**src/rtl/ps2_rx.sv**
```systemverilog
// PS/2 host receiver: synchronise and filter the lines, deserialise 11-bit frames, check framing
// and odd parity, then hand good bytes out through a holding register (a 4-entry FIFO with PS2_RX_FIFO_EN).
module ps2_rx #(
  parameter int FILTER  = 4,
  parameter int TIMEOUT = 300
) (
  input  logic       clk,
  input  logic       reset_n,
  input  logic       ps2_clk,
  input  logic       ps2_dat,
  output logic [7:0] rx_data,
  output logic       rx_valid,
  input  logic       rx_ready,
  output logic       parity_err,
  output logic       frame_err,
  output logic       timeout_err,
  output logic       overrun,
  output logic [1:0] dbg_state
);

  localparam int FW = $clog2(FILTER + 1);
  localparam int WW = $clog2(TIMEOUT + 1);

  typedef enum logic [1:0] {
    IDLE  = 2'd0,
    SHIFT = 2'd1,
    CHECK = 2'd2
  } state_e;

  // Line conditioning: index 0 is ps2_clk, index 1 is ps2_dat.
  logic [1:0]    line_s;
  logic [1:0]    s1_q;
  logic [1:0]    s2_q;
  logic [1:0]    filt_q;
  logic [FW-1:0] fcnt_q [2];
  logic          fclk_prev_q;
  logic          fall;

  assign line_s = {ps2_dat, ps2_clk};

  always_ff @(posedge clk or negedge reset_n) begin
    if (!reset_n) begin
      s1_q        <= 2'b11;
      s2_q        <= 2'b11;
      filt_q      <= 2'b11;
      fclk_prev_q <= 1'b1;
      for (int i = 0; i < 2; i++) fcnt_q[i] <= '0;
    end else begin
      s1_q        <= line_s;
      s2_q        <= s1_q;
      fclk_prev_q <= filt_q[0];
      for (int i = 0; i < 2; i++) begin
        if (s2_q[i] == filt_q[i]) begin
          fcnt_q[i] <= '0;
        end else if (fcnt_q[i] == FW'(FILTER - 1)) begin
          filt_q[i] <= s2_q[i];
          fcnt_q[i] <= '0;
        end else begin
          fcnt_q[i] <= fcnt_q[i] + FW'(1);
        end
      end
    end
  end

  assign fall = fclk_prev_q & ~filt_q[0];

  // Frame FSM. Bits shift in from the top, so after 11 edges bit k sits at sr_q[k].
  state_e        state_q;
  logic [3:0]    bitcnt_q;
  logic [10:0]   sr_q;
  logic [WW-1:0] wd_q;
  logic          parity_err_q;
  logic          frame_err_q;
  logic          timeout_err_q;
  logic          frame_bad;
  logic          par_bad;
  logic          good_frame;

  assign frame_bad  = sr_q[0] | ~sr_q[10];
  assign par_bad    = ~(^sr_q[9:1]);
  assign good_frame = (state_q == CHECK) & ~frame_bad & ~par_bad;

  always_ff @(posedge clk or negedge reset_n) begin
    if (!reset_n) begin
      state_q       <= IDLE;
      bitcnt_q      <= 4'd0;
      sr_q          <= '0;
      wd_q          <= '0;
      parity_err_q  <= 1'b0;
      frame_err_q   <= 1'b0;
      timeout_err_q <= 1'b0;
    end else begin
      parity_err_q  <= 1'b0;
      frame_err_q   <= 1'b0;
      timeout_err_q <= 1'b0;
      case (state_q)
        IDLE: begin
          wd_q <= '0;
          if (fall) begin
            sr_q     <= {filt_q[1], 10'b0};
            bitcnt_q <= 4'd1;
            state_q  <= SHIFT;
          end
        end
        SHIFT: begin
          if (fall) begin
            sr_q     <= {filt_q[1], sr_q[10:1]};
            bitcnt_q <= bitcnt_q + 4'd1;
            wd_q     <= '0;
            if (bitcnt_q == 4'd10) state_q <= CHECK;
          end else if (wd_q == WW'(TIMEOUT - 1)) begin
            timeout_err_q <= 1'b1;
            bitcnt_q      <= 4'd0;
            wd_q          <= '0;
            state_q       <= IDLE;
          end else begin
            wd_q <= wd_q + WW'(1);
          end
        end
        CHECK: begin
          bitcnt_q <= 4'd0;
          state_q  <= IDLE;
          if (frame_bad)    frame_err_q  <= 1'b1;
          else if (par_bad) parity_err_q <= 1'b1;
        end
        default: state_q <= IDLE;
      endcase
    end
  end

  // Handshake: a byte transfers on any cycle where rx_valid && rx_ready; rx_valid never drops
  // without a transfer, and a good frame may be loaded on the same cycle a transfer frees space.
  logic overrun_q;
  logic pop;
  logic push;
  logic overrun_d;

`ifdef PS2_RX_FIFO_EN
  logic [7:0] mem_q [4];
  logic [1:0] wr_q;
  logic [1:0] rd_q;
  logic [2:0] cnt_q;
  logic       full;

  always_comb begin
    full      = (cnt_q == 3'd4);
    pop       = (cnt_q != 3'd0) & rx_ready;
    push      = good_frame & (~full | pop);
    overrun_d = good_frame & full & ~pop;
  end

  always_ff @(posedge clk or negedge reset_n) begin
    if (!reset_n) begin
      for (int i = 0; i < 4; i++) mem_q[i] <= 8'h00;
      wr_q      <= 2'd0;
      rd_q      <= 2'd0;
      cnt_q     <= 3'd0;
      overrun_q <= 1'b0;
    end else begin
      overrun_q <= overrun_d;
      if (push) begin
        mem_q[wr_q] <= sr_q[8:1];
        wr_q        <= wr_q + 2'd1;
      end
      if (pop) rd_q <= rd_q + 2'd1;
      cnt_q <= cnt_q + {2'b00, push} - {2'b00, pop};
    end
  end

  assign rx_data  = mem_q[rd_q];
  assign rx_valid = (cnt_q != 3'd0);
`else
  logic [7:0] data_q;
  logic [7:0] data_d;
  logic       valid_q;
  logic       valid_d;

  always_comb begin
    pop       = valid_q & rx_ready;
    push      = good_frame & (~valid_q | rx_ready);
    overrun_d = good_frame & valid_q & ~rx_ready;
    valid_d   = push | (valid_q & ~pop);
    data_d    = push ? sr_q[8:1] : data_q;
  end

  always_ff @(posedge clk or negedge reset_n) begin
    if (!reset_n) begin
      data_q    <= 8'h00;
      valid_q   <= 1'b0;
      overrun_q <= 1'b0;
    end else begin
      data_q    <= data_d;
      valid_q   <= valid_d;
      overrun_q <= overrun_d;
    end
  end

  assign rx_data  = data_q;
  assign rx_valid = valid_q;
`endif

  assign parity_err  = parity_err_q;
  assign frame_err   = frame_err_q;
  assign timeout_err = timeout_err_q;
  assign overrun     = overrun_q;
  assign dbg_state   = state_q;

endmodule

```
**config.mk**
```make
export PLATFORM = asap7
export DESIGN_NAME = ps2_rx
export DESIGN_NICKNAME = d
export VERILOG_FILES = /design/src/rtl/ps2_rx.sv
export SDC_FILE = /design/constraint.sdc
export NUM_CORES = 1
export LEC_CHECK = 0
export ABC_AREA = 1
export BUFFER_PORTS_ARGS = -buffer_cell BUFx2_ASAP7_75t_R
export CORE_MARGIN = 2.5
export CORE_UTILIZATION = 55
export CORNER = TC
export CTS_BUF_LIST = BUFx16f_ASAP7_75t_R
export CTS_CLUSTER_SIZE = 12
export DETAILED_ROUTE_END_ITERATION = 7
export GPL_ROUTABILITY_DRIVEN = 0
export MAX_ROUTING_LAYER = M5
export PLACE_DENSITY = 0.75
export SETUP_SLACK_MARGIN = 30.0
export SLEW_MARGIN = 30
export SYNTH_ARGS = -nofsm -noshare
export SYNTH_HDL_FRONTEND = slang
export SYNTH_SLANG_ARGS = --single-unit
export TNS_END_PERCENT = 5
```
**constraint.sdc**
```tcl
# times in ps, capacitances in fF
create_clock -name clk -period 410 [get_ports clk]
set_clock_uncertainty 20 [all_clocks]
set_input_delay 20.5 -clock clk [delete_from_list [all_inputs] [get_ports clk]]
set_output_delay 20.5 -clock clk [all_outputs]
set_load 5 [all_outputs]
```
==> flow_summary.ini <==
[clock_tree]
ctsHtreeMaxLevel = 2
postCtsHoldBufs = 9
cts.sinks = 52
clkTransAtPathRegs_ps = 14
cts_buffer_depth = 2
cts_tree = built
insertion_delay_ps = 42
cts_buffers = 5
cts.repair.resized = 0
cts_setup_buffers = 0
cts-root-buf = BUFx16f

[timing]
tightest_slew_ps = 125
slew_viol_final = 0
slew_headroom = 0.609
hold_violations = 0
max_freq_mhz = 3040
fin_crit_ps = 329
finalSetupTns_ps = 0
rsz0062_at_grt = no
setup_viol = 0
period_share = 0.803

[power_and_ir_drop]
p_leak_uw = 0.0328
max-vdd-ir-drop_v = 0.00488
p_per_area_nw_per_um2 = 9620

[floorplan]
ios = 20
die_w_um = 13.5
coreArea_um2 = 68.2
rows = 30
start_util = 0.579
chipHeight_um = 13.5
dieArea_um2 = 182

[placed_design]
portBuffers = 19
place_hpwl_um = 504

[global_routing]
track_usage = 0.0590
grt.m2_usage = 0.0952
grt-ovfl-total = 0
grt_use_m3 = 0.0972
grt_pass1_vias = 2329
use_m4 = 0.0149
grt_pass1_wl_um = 1090
grt_max_degree = 20
busiest_layer = M3

[synth]
synth.avg_cell_area_um2 = 0.150
netlist-cell-type-count = 28
yosys_warnings = 1
synth-seq-cells = 52
netlist_area_um2 = 39.5
synth_cells = 263
seq_area_frac_synth = 0.499

[layout]
drive_above_1_share = 0.211
antenna_cells = 0
area_delta_synth_final_pct = 22.2
fin_nets = 354
final_util = 0.708
num-fill-cells = 356

[run_status]
status = finished clean

[route]
dr.pass1.iters = 3
drt_wl_total_um = 655
drc = 0
drt_iter0_markers = 71
detail_route.wl_per_cell_um = 1.60
vias = 2433
viasPerCell = 5.93
detail-route-antenna-nets = 0

[worst_setup_path]
crit_arrival_ps = 333
crit_required_ps = 414
worstSetupPathType = flop to flop
startpoint_type = flop
critPathMaxFanout = 8
cp-end-kind = flop

[worst_hold_path]
hold_class = input port to asynchronous set/reset pin

[flow_run]
drv_cap = 0
## cell usage after synthesis
cell type	number	area [µm²]
AND2x2	9	0.787
AND3x1	10	0.875
AND4x1	5	0.510
AO21x1	7	0.612
AO22x1	11	1.44
AO31x2	1	0.233
AOI211x1	2	0.350
AOI21x1	5	0.583
BUFx2	2	0.146
BUFx3	1	0.0875
DFFASRHQNx1	52	19.7
INVx1	54	2.36
INVx2	1	0.0583
INVx3	1	0.0729
NAND2x1	21	1.84
NAND2x2	8	1.17
NAND3x1	9	1.44
NOR2x1	21	1.84
NOR3x1	3	0.481
OA211x2	5	0.583
OA21x2	1	0.102
OAI21x1	19	2.22
OR3x1	2	0.175
OR4x1	2	0.204
TIEHIx1	1	0.0437
XNOR2x2	3	0.481
XOR2x1	1	0.175
XOR2x2	6	0.962
## stage by stage
stage / worst slack (ps) / area [µm²] / power, µW / hold slack, ps / instances
finish: 80.9 / 48.3 / 465 / 0.390 / 410
global route: 68.1 / 48.3 / 480 / 1.21 / 410
CTS: 81.2 / 48.3 / 467 / 1.84 / 410
detailed placement: 80.8 / 45.3 / 310 / 6.06 / 393
global placement: 86.3 / 44.8 / 305 / 6.06 / 391
floorplan: 107 / 41.8 / 285 / -26.2 / 314
## metal layers
layer,wire length (µm),up-vias
M7,0,-
M6,0,0
M5,16,0
M4,54,17
M3,349,115
M2,234,1346
M1,-,955
## flip-flops by register name, summed over array words and instances (netlist names)
register	count
fclk_prev_q	1
overrun	1
frame_err	1
fcnt_q	6
rx_valid	1
rx_data	8
wd_q	9
sr_q	11
dbg_state	2
s1_q	2
parity_err	1
filt_q	2
s2_q	2
bitcnt_q	4
timeout_err	1
## final timing paths
check                                    startpoint                     end  slack (ps)  depth (start not counted)
worst max-delay path            sr_q[9]$_DFFE_PN0P_  rx_data[0]$_DFFE_PN0P_          81                          7
min in group clk                            ps2_clk       s1_q[0]$_DFF_PN1_          12                          4
worst max register to register  sr_q[9]$_DFFE_PN0P_  rx_data[0]$_DFFE_PN0P_          81                          7
worst min-delay path                        reset_n     wd_q[5]$_DFFE_PN0P_         0.4                          4
max in group asynchronous                   reset_n       s2_q[1]$_DFF_PN1_         308                          5
worst min register to register    s1_q[1]$_DFF_PN1_       s2_q[1]$_DFF_PN1_          27                          1
## cells in the final DEF (no fill, tap or decap), drive strengths merged, types with 5 or more instances in the layout
master,count
AND2,9
AND3,10
AND4,5
AO21,7
AO22,11
AOI21,5
BUF,36
DFFASRHQN,52
INV,57
NAND2,29
NAND3,9
NOR2,21
OA211,5
OAI21,19
TIEHI,52
XOR2,7
## report_power, final
| part | internal, µW | leakage, µW | switching [µW] | total (µW) |
|---|---|---|---|---|
| registers | 131 | 0.00776 | 23.7 | 155 |
| logic | 57.8 | 0.0221 | 97.1 | 155 |
| clock network | 90.6 | 0.00303 | 64.9 | 156 |
## layout make-up
type                            count  area [µm²]  area share
Clock buffer                        5        1.60      0.0332
Clock inverter                      3       0.787      0.0163
Inverter                           56        2.49      0.0516
Multi-Input combinational cell    151        17.1       0.353
Sequential cell                    52        19.7       0.408
Tap cell                           60        1.75      0.0362
Tie cell                           52        2.27      0.0471
Timing Repair Buffer               31        2.65      0.0549
## critical path: stages (launching register included)
cell,delay (ps)
DFFASRHQNx1,79
INVx1,45
NOR2x1,25
OAI21x1,24
NAND3x1,16
AOI21x1,55
NAND3x1,27
NAND2x2,15
## logic make-up (layout without fill, tap and decap cells)
kind of cell | Yosys count | count (layout) | share of synthesized area
simple gates | 90 | 90 | 0.236
buf+inv | 59 | 95 | 0.0690
flops | 52 | 52 | 0.499
compound gates | 51 | 51 | 0.155
xor+xnor | 10 | 10 | 0.0409
other cells | 1 | 52 | 0.00111
(Power assumes the default switching activity.)
